## src/rtl/int2float_arbiter.sv

```systemverilog
// int2float_arbiter: N requesters share one combinational 11-bit int -> 7-bit float converter
// through a two-stage pipeline. Define I2F_ARB_RR_EN for round-robin; fixed priority otherwise.
module int2float_arbiter #(
  parameter  int N     = 4,
  parameter  int CNT_W = 16,
  localparam int ID_W  = $clog2(N)
) (
  input  logic              clk,
  input  logic              rst,
  input  logic [N-1:0]      req_valid,
  input  logic [N*11-1:0]   req_data,
  output logic [N-1:0]      req_ready,
  output logic [10:0]       conv_in,
  input  logic [6:0]        conv_out,
  output logic              res_valid,
  output logic [6:0]        res_data,
  output logic [ID_W-1:0]   res_id,
  input  logic              res_ready,
  output logic              busy,
  output logic [CNT_W-1:0]  done_cnt
);

  logic             r_s1_valid;
  logic [10:0]      r_s1_data;
  logic [ID_W-1:0]  r_s1_id;
  logic             r_res_valid;
  logic [6:0]       r_res_data;
  logic [ID_W-1:0]  r_res_id;
  logic [CNT_W-1:0] r_done_cnt;

  logic             w_s2_load;
  logic             w_s2_drain;
  logic             w_s1_can_accept;
  logic             w_transfer;
  logic [N-1:0]     w_grant;
  logic [N-1:0]     w_ready;
  logic [ID_W-1:0]  w_gidx;
  logic [10:0]      w_sel_data;

  assign w_s2_load       = r_s1_valid && (!r_res_valid || res_ready);
  assign w_s2_drain      = r_res_valid && res_ready;
  assign w_s1_can_accept = !r_s1_valid || w_s2_load;

`ifdef I2F_ARB_RR_EN
  logic [ID_W-1:0] r_ptr;
  logic [N-1:0]    w_mask;
  logic [N-1:0]    w_hi;

  // Requesters at or above ptr win first; if none are valid, wrap to the lowest valid index.
  assign w_mask  = ~((N'(1) << r_ptr) - N'(1));
  assign w_hi    = req_valid & w_mask;
  assign w_grant = (|w_hi) ? (w_hi & (~w_hi + N'(1)))
                           : (req_valid & (~req_valid + N'(1)));

  always_ff @(posedge clk or posedge rst) begin
    if (rst)
      r_ptr <= '0;
    else if (w_transfer)
      r_ptr <= (w_gidx == ID_W'(N - 1)) ? '0 : w_gidx + 1'b1;
  end
`else
  assign w_grant = req_valid & (~req_valid + N'(1));
`endif

  // Grant is purely a function of req_valid/ptr; readiness only gates it.
  assign w_ready    = rst ? '0 : (w_grant & {N{w_s1_can_accept}});
  assign w_transfer = |(req_valid & w_ready);

  always_comb begin
    w_gidx     = '0;
    w_sel_data = '0;
    for (int i = 0; i < N; i++) begin
      if (w_grant[i]) begin
        w_gidx     = ID_W'(i);
        w_sel_data = req_data[i*11 +: 11];
      end
    end
  end

  always_ff @(posedge clk or posedge rst) begin
    if (rst) begin
      r_s1_valid <= 1'b0;
      r_s1_data  <= '0;
      r_s1_id    <= '0;
    end else if (w_transfer) begin
      r_s1_valid <= 1'b1;
      r_s1_data  <= w_sel_data;
      r_s1_id    <= w_gidx;
    end else if (w_s2_load) begin
      r_s1_valid <= 1'b0;
    end
  end

  // conv_out is sampled here, one clock after the operand lands in S1.
  always_ff @(posedge clk or posedge rst) begin
    if (rst) begin
      r_res_valid <= 1'b0;
      r_res_data  <= '0;
      r_res_id    <= '0;
    end else if (w_s2_load) begin
      r_res_valid <= 1'b1;
      r_res_data  <= conv_out;
      r_res_id    <= r_s1_id;
    end else if (w_s2_drain) begin
      r_res_valid <= 1'b0;
    end
  end

  always_ff @(posedge clk or posedge rst) begin
    if (rst)
      r_done_cnt <= '0;
    else if (w_s2_drain)
      r_done_cnt <= r_done_cnt + 1'b1;
  end

  assign req_ready = w_ready;
  assign conv_in   = r_s1_data;
  assign res_valid = r_res_valid;
  assign res_data  = r_res_data;
  assign res_id    = r_res_id;
  assign busy      = r_s1_valid || r_res_valid;
  assign done_cnt  = r_done_cnt;

endmodule

```

## config.mk

```make
export PLATFORM = asap7
export DESIGN_NAME = int2float_arbiter
export DESIGN_NICKNAME = d
export VERILOG_FILES = /design/src/rtl/int2float_arbiter.sv
export SDC_FILE = /design/constraint.sdc
export NUM_CORES = 1
export LEC_CHECK = 0
export BUFFER_PORTS_ARGS = -buffer_cell BUFx2_ASAP7_75t_R
export CORE_MARGIN = 1.5
export CORE_UTILIZATION = 35
export CORNER = BC
export CTS_CLUSTER_SIZE = 8
export DETAILED_ROUTE_END_ITERATION = 7
export SLEW_MARGIN = 10
export SYNTH_ARGS = -nofsm -noshare
export SYNTH_HDL_FRONTEND = slang
export SYNTH_SLANG_ARGS = --single-unit
export TNS_END_PERCENT = 50
```

## constraint.sdc

```tcl
# times in ps, capacitances in fF
create_clock -name clk -period 505 [get_ports clk]
set_clock_uncertainty 15 [all_clocks]
set_input_delay 50.5 -clock clk [delete_from_list [all_inputs] [get_ports clk]]
set_output_delay 50.5 -clock clk [all_outputs]
set_load 5 [all_outputs]
```

# After elaboration in Yosys (flattened, before gate mapping)
# Cells that the tools add are included.
[totals]
reg_bits = 40
latchBits = 0
ram_bits = 0
mem_bits_ro = 0
inputBits = 58
output_inout_bits = 42
elab_cells = 35
memories = 0
[classes]
n_addsub = 2
multipliers = 0
div_mod_pow = 0
magnitude_cmp = 0
eq_ne = 0
shifts = 0
n_mux = 12
bitwise = 4
n_reduce_logical = 10
[op_table]
columns = ["op", "count"]
rows = [
  ["$mux 11", 4],
  ["$add 16x1->16 const B", 1],
  ["$and 4x4->4", 3],
  ["$mux 1", 5],
  ["$add 4x1->4 const B", 1],
  ["$mux 2", 2],
  ["$mux 4", 1],
  ["$not 4->4", 1],
  ["$reduce_bool 2->1", 2],
  ["$reduce_or 4->1", 1],
  ["$logic_or 1x1->1", 3],
  ["$logic_and 1x1->1", 2],
  ["$logic_not 1->1", 2],
]

# Logic depth before layout (Yosys ltp)
# Gate-level depths: netlist of the first run.
[logic_depth]
depth_word = 9
mapped_depth = 7
ltp_nobuf = 4

# Least setup slack after synthesis of the first run
# OpenSTA, ideal clock, no wires.
[synth_path]
kind = "input port to output port"
start = "input rst"
end = "output req_ready[1]"
t_arrival_ps = 208.1
required_time_ps = 439.5
setup_slack_ps = 231.4
path_stages = 3
n_path_buf = 0
path_cell_list = "INVx1 AND2x2 AND3x2"
[synth_via]
elab_chain_cells = 1
[synth_rtl]
columns = ["element", "line_no", "rtl"]
rows = [
  ["start: declaration", "9", "input logic rst,"],
  ["$mux 4", "66", "assign w_ready = rst ? '0 : (w_grant & {N{w_s1_can_accept}});"],
  ["end: declaration", "12", "output logic [N-1:0] req_ready,"],
]
# No other way between the ends.

# Final worst setup path of the first run
[layout_path]
start = "input rst"
end = "output req_ready[0]"
# The elaborated chain is that of the path after synthesis.

==> results of run 1 <==
## placed cells by master, fill, tap and decap left out
cell and instances:
INVx4 1, AND3x1 2, OR3x1 7, DFFASRHQNx1 40
AO21x1 23, AND2x2 14, INVx5 1, NAND2x1 12
BUFx2 105, NOR2x1 2, AO221x1 2, AOI21x1 11
XNOR2x1 4, OA21x2 9, TIEHIx1 40, OR3x2 1
NAND3x2 1, BUFx3 1, AOI221x1 11, XNOR2x2 11
INVx1 43, INVx3 1, OR4x1 7, OR2x2 15
INVx2 1, OR5x1 2, OAI21x1 2, AND3x2 2
## flip-flops by register name, summed over array words and instances (netlist names)
register and cells:
done_cnt 16, conv_in 11, r_s1_valid 1, res_id 2, res_valid 1, res_data 7, r_s1_id 2
## worst max-delay path, cell delays in order
cell and delay, ps:
BUFx2 11, INVx1 50, BUFx3 44, AND3x1 24
BUFx2 20
## where the power goes
part	internal (mW)	switching [mW]	total, mW	leakage, nW
combinational	0.0875	0.114	0.201	16.0
clock	0.0178	0.0443	0.0621	0.413
sequential	0.150	0.0274	0.177	4.78
## worst min-delay path by stage
stage          slack [ps]  cells past startpoint                 endpoint                   start
2_1_floorplan          23                      1   conv_in[0]$_DFFE_PP0P_  conv_in[0]$_DFFE_PP0P_
6_report                6                      2  res_data[3]$_DFFE_PP0P_             conv_out[3]
3_5_place_dp           25                      1   conv_in[4]$_DFFE_PP0P_  conv_in[4]$_DFFE_PP0P_
5_1_grt               0.9                      2  res_data[3]$_DFFE_PP0P_             conv_out[3]
3_3_place_gp           24                      1   conv_in[3]$_DFFE_PP0P_  conv_in[3]$_DFFE_PP0P_
4_1_cts                 4                      2  res_data[3]$_DFFE_PP0P_             conv_out[3]
## area by class of cell
cell class	instances	area [um2]	area share
clock buffer	5	0.3645	0.008202
multi-input combinational	138	15.54	0.3497
inverter	44	1.939	0.04364
timing repair buffer	101	7.377	0.1660
sequential	40	15.16	0.3412
tie	40	1.750	0.03937
tap	70	2.041	0.04593
clock inverter	3	0.2624	0.005906
## cells in the mapped netlist, types with 4 or more instances
cell type	count
BUFx2	7
AND2x2	14
AOI221x1	11
DFFASRHQNx1	40
AOI21x1	11
OA21x2	9
INVx1	43
OR3x1	7
XNOR2x2	11
OR2x2	15
AO21x1	23
NAND2x1	12
XNOR2x1	4
OR4x1	7
## cells by family (layout without fill, tap and decap cells)
family | count (synthesis) | count (layout) | share of synthesized area
simple gates | 65 | 65 | 0.1810
flops | 40 | 40 | 0.4504
xor+xnor | 15 | 15 | 0.07319
compound gates | 58 | 58 | 0.2074
buf+inv | 55 | 153 | 0.08662
other cells | 1 | 40 | 0.001299
## layer usage
| metal | track usage | vias to the layer above |
|---|---|---|
| M2 | 0.1214 | 1293 |
| M3 | 0.1063 | 143 |
| M6 | 0 | 0 |
| M5 | 0.02536 | 0 |
| M4 | 0.03410 | 56 |
| M1 | - | 987 |
| M7 | 0 | - |
## what timing repair did
action	in CTS	in global routing
hold buffers	1	0
setup buffers	0	0
hold endpoints to repair	1	0
## stage by stage
stage	setup WS [ps]	cell area [um2]	hold WS, ps
finish	227.4	44.44	5.646
floorplan	231.4	35.37	23.07
global route	218.3	44.44	0.9392
CTS	227.3	44.44	4.263
detailed placement	228.0	43.74	24.60
global placement	227.1	43.74	24.40
==> results.toml, run 1 <==
[final_layout]
syn_to_final_growth_pct = 32.01
num_antenna_cells = 0
final_cells = 441
drive_gt1_frac = 0.4394
layout.nets = 428
fillers = 521
fin_util = 0.4811

[synth]
ys_top_cells_by_area = "DFFASRHQNx1 45%, AOI221x1 6.7%, AO21x1 6.0%"
synth_top_area_cell = "DFFASRHQNx1"
synthFlopType = "DFFASRHQNx1"
yosysWarnings = 1
avgSynthCellArea_um2 = 0.1439
async_flop_share = 1.000
yosysUniqueCellTypes = 26
netlist_area_um2 = 33.67
yosysSeqAreaShare = 0.4504
synth_seq_cells = 40
synthCells = 234
synth.top_cell.area_share = 0.4504

[critical_path]
worst_setup_path_end_kind = "output port"
required_ps = 440
r2r_setup_slack_ps = 272
rr_startpoint = "res_valid$_DFFE_PP0P_"
path_class = "primary input to output port"
cp-endpoint = "req_ready[0]"
reg2reg_to = "conv_in[9]$_DFFE_PP0P_"
arrival_ps = 212
r2r_cells = 4
crit_start = "rst"
crit_fanout = 26
cp-start-kind = "primary input"

[clock_tree]
clock-sinks = 40
clk_latency_ps = 41
htreeDepth = 2
cts_buffers = 5
cts_resized = 0
tritoncts = "built"
clk_pin_slew_worst_paths_ps = 31
clock_path_buffers = 2
cts_root_buf = "BUFx2"

[detailed_routing]
route.top_layer_used = "M5"
wl_per_cell_um = 1.741
wl_m2_um = 289
viasPerCell = 5.621
dr.first_iter.drc_count = 21
m3WireLength_um = 335
drc_errors = 0
antenna_left = 0
wl_um = 768
num_vias = 2479
m4WireLength_um = 90
drt-pass1-iter-count = 2

[floorplan]
core_um2 = 92.36
io_pins = 100
initial_core_util = 0.3645
die_y_um = 12.81
die_width_um = 12.81
die_area_um2 = 164.0
row_count = 35

[global_routing]
grt_max_degree = 27
first_global_vias = 2489
grt.overflow.total = 0
grt_use_total = 0.05814
grt_pass1_wl_um = 1229

[power]
ir_drop_v = 0.003315
power.leakage_nw = 21.14
p_per_area_nw_per_um2 = 9917
power_uw = 440.7

[sta]
fmax_mhz = 3603
rsz0062_at_grt = "false"
drv_slew = 0
setup-tns-final_ps = 0
post-route-period-util = 0.5496
fin_crit_ps = 277.6
finalSetupViolCount = 0
worst-slew-pin-transition_ps = 118.8
finalHoldViolations = 0
slew-limit-headroom = 0.6288

[placement]
dp_hpwl_um = 622
dp_cells = 432
portBuffers = 99
place_congestion = 0.5177

[run]
maxCapViolations = 0

[run_status]
status = "finished, final reports clean"

[hold_path]
hp-class = "primary input to flip-flop"
Power figures use the tool's default switching activity.
==> run 2, diff against run 1 <==
Clock period 505 ps to 250 ps, I/O delays scaled along.
==> run 2 against run 1 <==
Against the previous run:
- clock-buffer cell count is 3 higher
- die area stayed put
- sequential share of layout area is 2.8 points lower
- routed wire length is 5.1% higher
- first-iteration DRC count is 100% higher
- non-clock buffer count is 53 higher
- largest power group unchanged
==> results.toml, run 2 (synthesis results as in run 1) <==
[run_status]
status = "finished, final reports clean"

[floorplan]
initial_core_util = 0.3645
io_pins = 100
die_area_um2 = 164.0
core_um2 = 92.36
die_width_um = 12.81
die_y_um = 12.81
row_count = 35

[sta]
finalSetupViolCount = 0
rsz0062_at_grt = "false"
drv_slew = 0
setup-tns-final_ps = 0
worst-slew-pin-transition_ps = 113.1
hold_slack_ps = 2.918
fmax_mhz = 4320
setup_slack_ps = 18.52
post-route-period-util = 0.9259
fin_crit_ps = 231.5
finalHoldViolations = 0
slew-limit-headroom = 0.6464

[detailed_routing]
m3WireLength_um = 365
drc_errors = 0
num_vias = 2710
wl_m2_um = 312
drt-pass1-iter-count = 3
antenna_left = 0
dr.first_iter.drc_count = 43
wl_um = 807
m4WireLength_um = 80
wl_per_cell_um = 1.634
viasPerCell = 5.486

[critical_path]
crit_fanout = 5
cp-start-kind = "flip-flop"
required_ps = 210
path_class = "flip-flop to output port"
worst_setup_path_end_kind = "output port"
arrival_ps = 191

[placement]
pre_cts_slack_ps = 37.76
place_congestion = 0.5158
portBuffers = 99
placed_area_um2 = 44.00
dp_hpwl_um = 650.3

[final_layout]
syn_to_final_growth_pct = 43.79
layout.nets = 481
largest_reg_flops = 16
stdcell_area_um2 = 48.41
layout_common_cells = "157 x BUFx2, 43 x INVx1, 40 x DFFASRHQNx1, 40 x TIEHIx1, 23 x AO21x1"
drive_gt1_frac = 0.5094
final_common_cell = "BUFx2"
num_antenna_cells = 0

[clock_tree]
cts_buffers = 5
post_cts.repair.setup_buffers = 0
clock_path_buffers = 2
clock-sinks = 40
htreeDepth = 2
tritoncts = "built"
clk_pin_slew_worst_paths_ps = 26
cts_root_buf = "BUFx2"
clk_latency_ps = 39

[power]
ir_drop_v = 0.006627
p_per_area_nw_per_um2 = 18970
power.leakage_nw = 23.65

[global_routing]
grt_use_total = 0.06079
grt.overflow.total = 0
first_global_vias = 2738
grt_max_degree = 28
grt_pass1_wl_um = 1304

[hold_path]
hp-class = "primary input to flip-flop"

[run]
maxCapViolations = 0
[run 2: cell count changes in the layout (fill, tap and decap cells not counted)]
cell / previous run / this run
INVx3: 1 / 0
INVx5: 1 / 0
BUFx2: 105 / 157
BUFx8: 0 / 1
BUFx3: 1 / 4
INVx4: 1 / 0
[run 2: repair_timing]
action                                 in CTS  in global routing
endpoints found under the hold margin      25                  0
gates resized for setup                     0                  0
hold buffers                               51                  0
[run 2: final timing paths]
kind,from,end,slack [ps],cells past startpoint
max,r_s1_valid$_DFFE_PP0P_,req_ready[2],19,4
max in group asynchronous,rst,done_cnt[1]$_DFFE_PP0P_,152,5
max reg2reg,r_s1_valid$_DFFE_PP0P_,conv_in[9]$_DFFE_PP0P_,27,5
min in group asynchronous,rst,conv_in[2]$_DFFE_PP0P_,3,4
min reg2reg,conv_in[8]$_DFFE_PP0P_,conv_in[8]$_DFFE_PP0P_,25,1
min,res_ready,res_valid$_DFFE_PP0P_,3,4
[run 2: critical path, cell delays in order (launching register included)]
cell	delay [ps]
DFFASRHQNx1	56
OR3x2	37
AND2x2	22
AND3x2	16
BUFx2	19
[run 2: area by class of cell]
type | count | area, um2
clock buffers | 8 | 0.6853
multi-input cells | 138 | 15.54
tie cells | 40 | 1.750
inverters | 44 | 1.939
repair buffers | 154 | 11.28
well taps | 70 | 2.041
flip-flops and latches | 40 | 15.16
fillers | 572 | 43.96
[run 2: routing by layer]
metal  GRT usage  up-vias  part of all wire
M7             0        -                 0
M5       0.02263        0             0.059
M2        0.1320     1403              0.39
M3        0.1151      157              0.45
M4       0.02878       57             0.099
M1             -     1093                 -
M6             0        0                 0
[run 2: power breakdown]
part           switching (mW)  internal, mW  total (mW)
sequential             0.0544         0.303       0.357
combinational           0.237         0.193       0.430
clock                  0.0763        0.0552       0.131
total                   0.367         0.551       0.918
[run 2: stage by stage]
stage	power [mW]	util	std cells
after floorplan	0.6678	-	273
after global placement	0.7763	0.4764	435
after detailed placement	0.7792	0.4764	435
after CTS	0.9261	0.5241	494
after global routing	0.9551	0.5241	494
final	0.9181	0.5241	494
==> run 3, diff against run 2 <==
Settings changed: PLACE_DENSITY from default to 0.74.
==> run 3 against run 2 <==
Against the previous run:
- flip-flop and latch count unchanged
- die area unchanged
- total power decreased by 0.73%
- combinational power about the same
- non-clock buffer count unchanged
- critical path depth increased by 1
- critical endpoint is now conv_in[10]$_DFFE_PP0P_
==> results.toml, run 3 (synthesis results as in run 1) <==
[run_status]
status = "finished, final reports clean"

[global_routing]
first_global_vias = 2738
grt_use_total = 0.06143
grt_pass1_wl_um = 1304
grt.overflow.total = 0
grt_max_degree = 41

[critical_path]
cpPeakStageDelay_ps = 57
path_delay_family = "simple AND/OR/NAND/NOR gates"
critPathBufInv = 1
cp-start-kind = "flip-flop"
critical-path-slowest-cell = "DFFASRHQNx1"
crit_path_cell_trace = "OR3x2 -> NAND3x2 -> AOI221x1 -> BUFx2 -> AOI21x1"
crit_fanout = 25
arrival_ps = 246
path_class = "flip-flop to flip-flop"
worst_setup_path_end_kind = "flip-flop"
required_ps = 262

[clock_tree]
htreeDepth = 2
clock-sinks = 40
tritoncts = "built"
cts_root_buf = "BUFx2"
clk_latency_ps = 41
clock_path_buffers = 2
cts_buffers = 5
clk_pin_slew_worst_paths_ps = 30

[sta]
slew-limit-headroom = 0.6390
worst-slew-pin-transition_ps = 115.5
setup_slack_ps = 15.58
rsz0062_at_grt = "false"
fmax_mhz = 4266
finalHoldViolations = 0
drv_slew = 0
post-route-period-util = 0.9377
fin_crit_ps = 234.4
hold_slack_ps = 4.822
setup-tns-final_ps = 0
finalSetupViolCount = 0

[final_layout]
syn_to_final_growth_pct = 43.53
fin_util = 0.5231
seq_area_um2 = 15.16
final_cells = 494
stdcell_area_um2 = 48.32
largest_reg_flops = 16
final_common_cell = "BUFx2"
layout_common_cells = "154 x BUFx2, 43 x INVx1, 40 x DFFASRHQNx1, 40 x TIEHIx1, 23 x AO21x1"
fillers = 507
num_antenna_cells = 0
drive_gt1_frac = 0.5094
layout.nets = 481
multi_input_area_um2 = 15.54

[detailed_routing]
wl_m2_um = 294
wl_um = 832
antenna_left = 0
drc_errors = 0
m4WireLength_um = 106
viasPerCell = 5.593
dr.first_iter.drc_count = 63
wl_per_cell_um = 1.684
m3WireLength_um = 373
num_vias = 2763
drt-pass1-iter-count = 2

[floorplan]
row_count = 35
initial_core_util = 0.3645
die_area_um2 = 164.0
die_y_um = 12.81
core_um2 = 92.36
io_pins = 100
die_width_um = 12.81

[power]
ir_drop_v = 0.008046
power.leakage_nw = 23.58
power_uw = 911.4
p_per_area_nw_per_um2 = 18860

[hold_path]
hp-class = "primary input to flip-flop"

[placement]
dp_hpwl_um = 634.3
dp_cells = 433
place_congestion = 0.5295
pre_cts_slack_ps = 26.99
placed_area_um2 = 43.83
portBuffers = 99

[run]
maxCapViolations = 0
[run 3: where the power goes]
part | leakage [nW] | total [mW] | internal (mW) | switching [mW]
Combinational | 18.4 | 0.432 | 0.195 | 0.237
Sequential | 4.78 | 0.359 | 0.303 | 0.0562
Clock | 0.364 | 0.120 | 0.0341 | 0.0863
Total | 23.6 | 0.911 | 0.532 | 0.380
[run 3: worst paths after layout]
kind,to,slack [ps],cells after the start,start
min in group asynchronous,done_cnt[1]$_DFFE_PP0P_,9,3,rst
max reg2reg,conv_in[10]$_DFFE_PP0P_,16,5,r_s1_valid$_DFFE_PP0P_
max in group asynchronous,conv_in[3]$_DFFE_PP0P_,182,3,rst
min reg2reg,conv_in[4]$_DFFE_PP0P_,25,1,conv_in[4]$_DFFE_PP0P_
min,conv_in[9]$_DFFE_PP0P_,5,5,req_data[9]
max,conv_in[10]$_DFFE_PP0P_,16,5,r_s1_valid$_DFFE_PP0P_
[run 3: timing repair]
action / in CTS / in global routing
endpoints found under the setup margin: 0 / 4
hold buffers: 50 / 0
endpoints found under the hold margin: 21 / 0
gates resized for setup: 0 / 0
setup buffers: 0 / 3
[run 3: layer usage]
layer,global-route usage,vias up
M7,0,-
M6,0,0
M5,0.02660,2
M4,0.03918,58
M3,0.1192,166
M2,0.1175,1441
M1,-,1096
[run 3: tightest hold or removal path, stage by stage]
cell      delay [ps]
BUFx2             10
OR2x2             15
AOI221x1           7
BUFx2             13
AOI21x1            5
[run 3: final cells by class]
cell class | count | share of cell area
Sequential cell | 40 | 0.3138
Clock buffer | 5 | 0.007544
Inverter | 44 | 0.04013
Clock inverter | 3 | 0.004526
Multi-Input combinational cell | 138 | 0.3217
Tie cell | 40 | 0.03621
Timing Repair Buffer | 154 | 0.2339
Tap cell | 70 | 0.04225
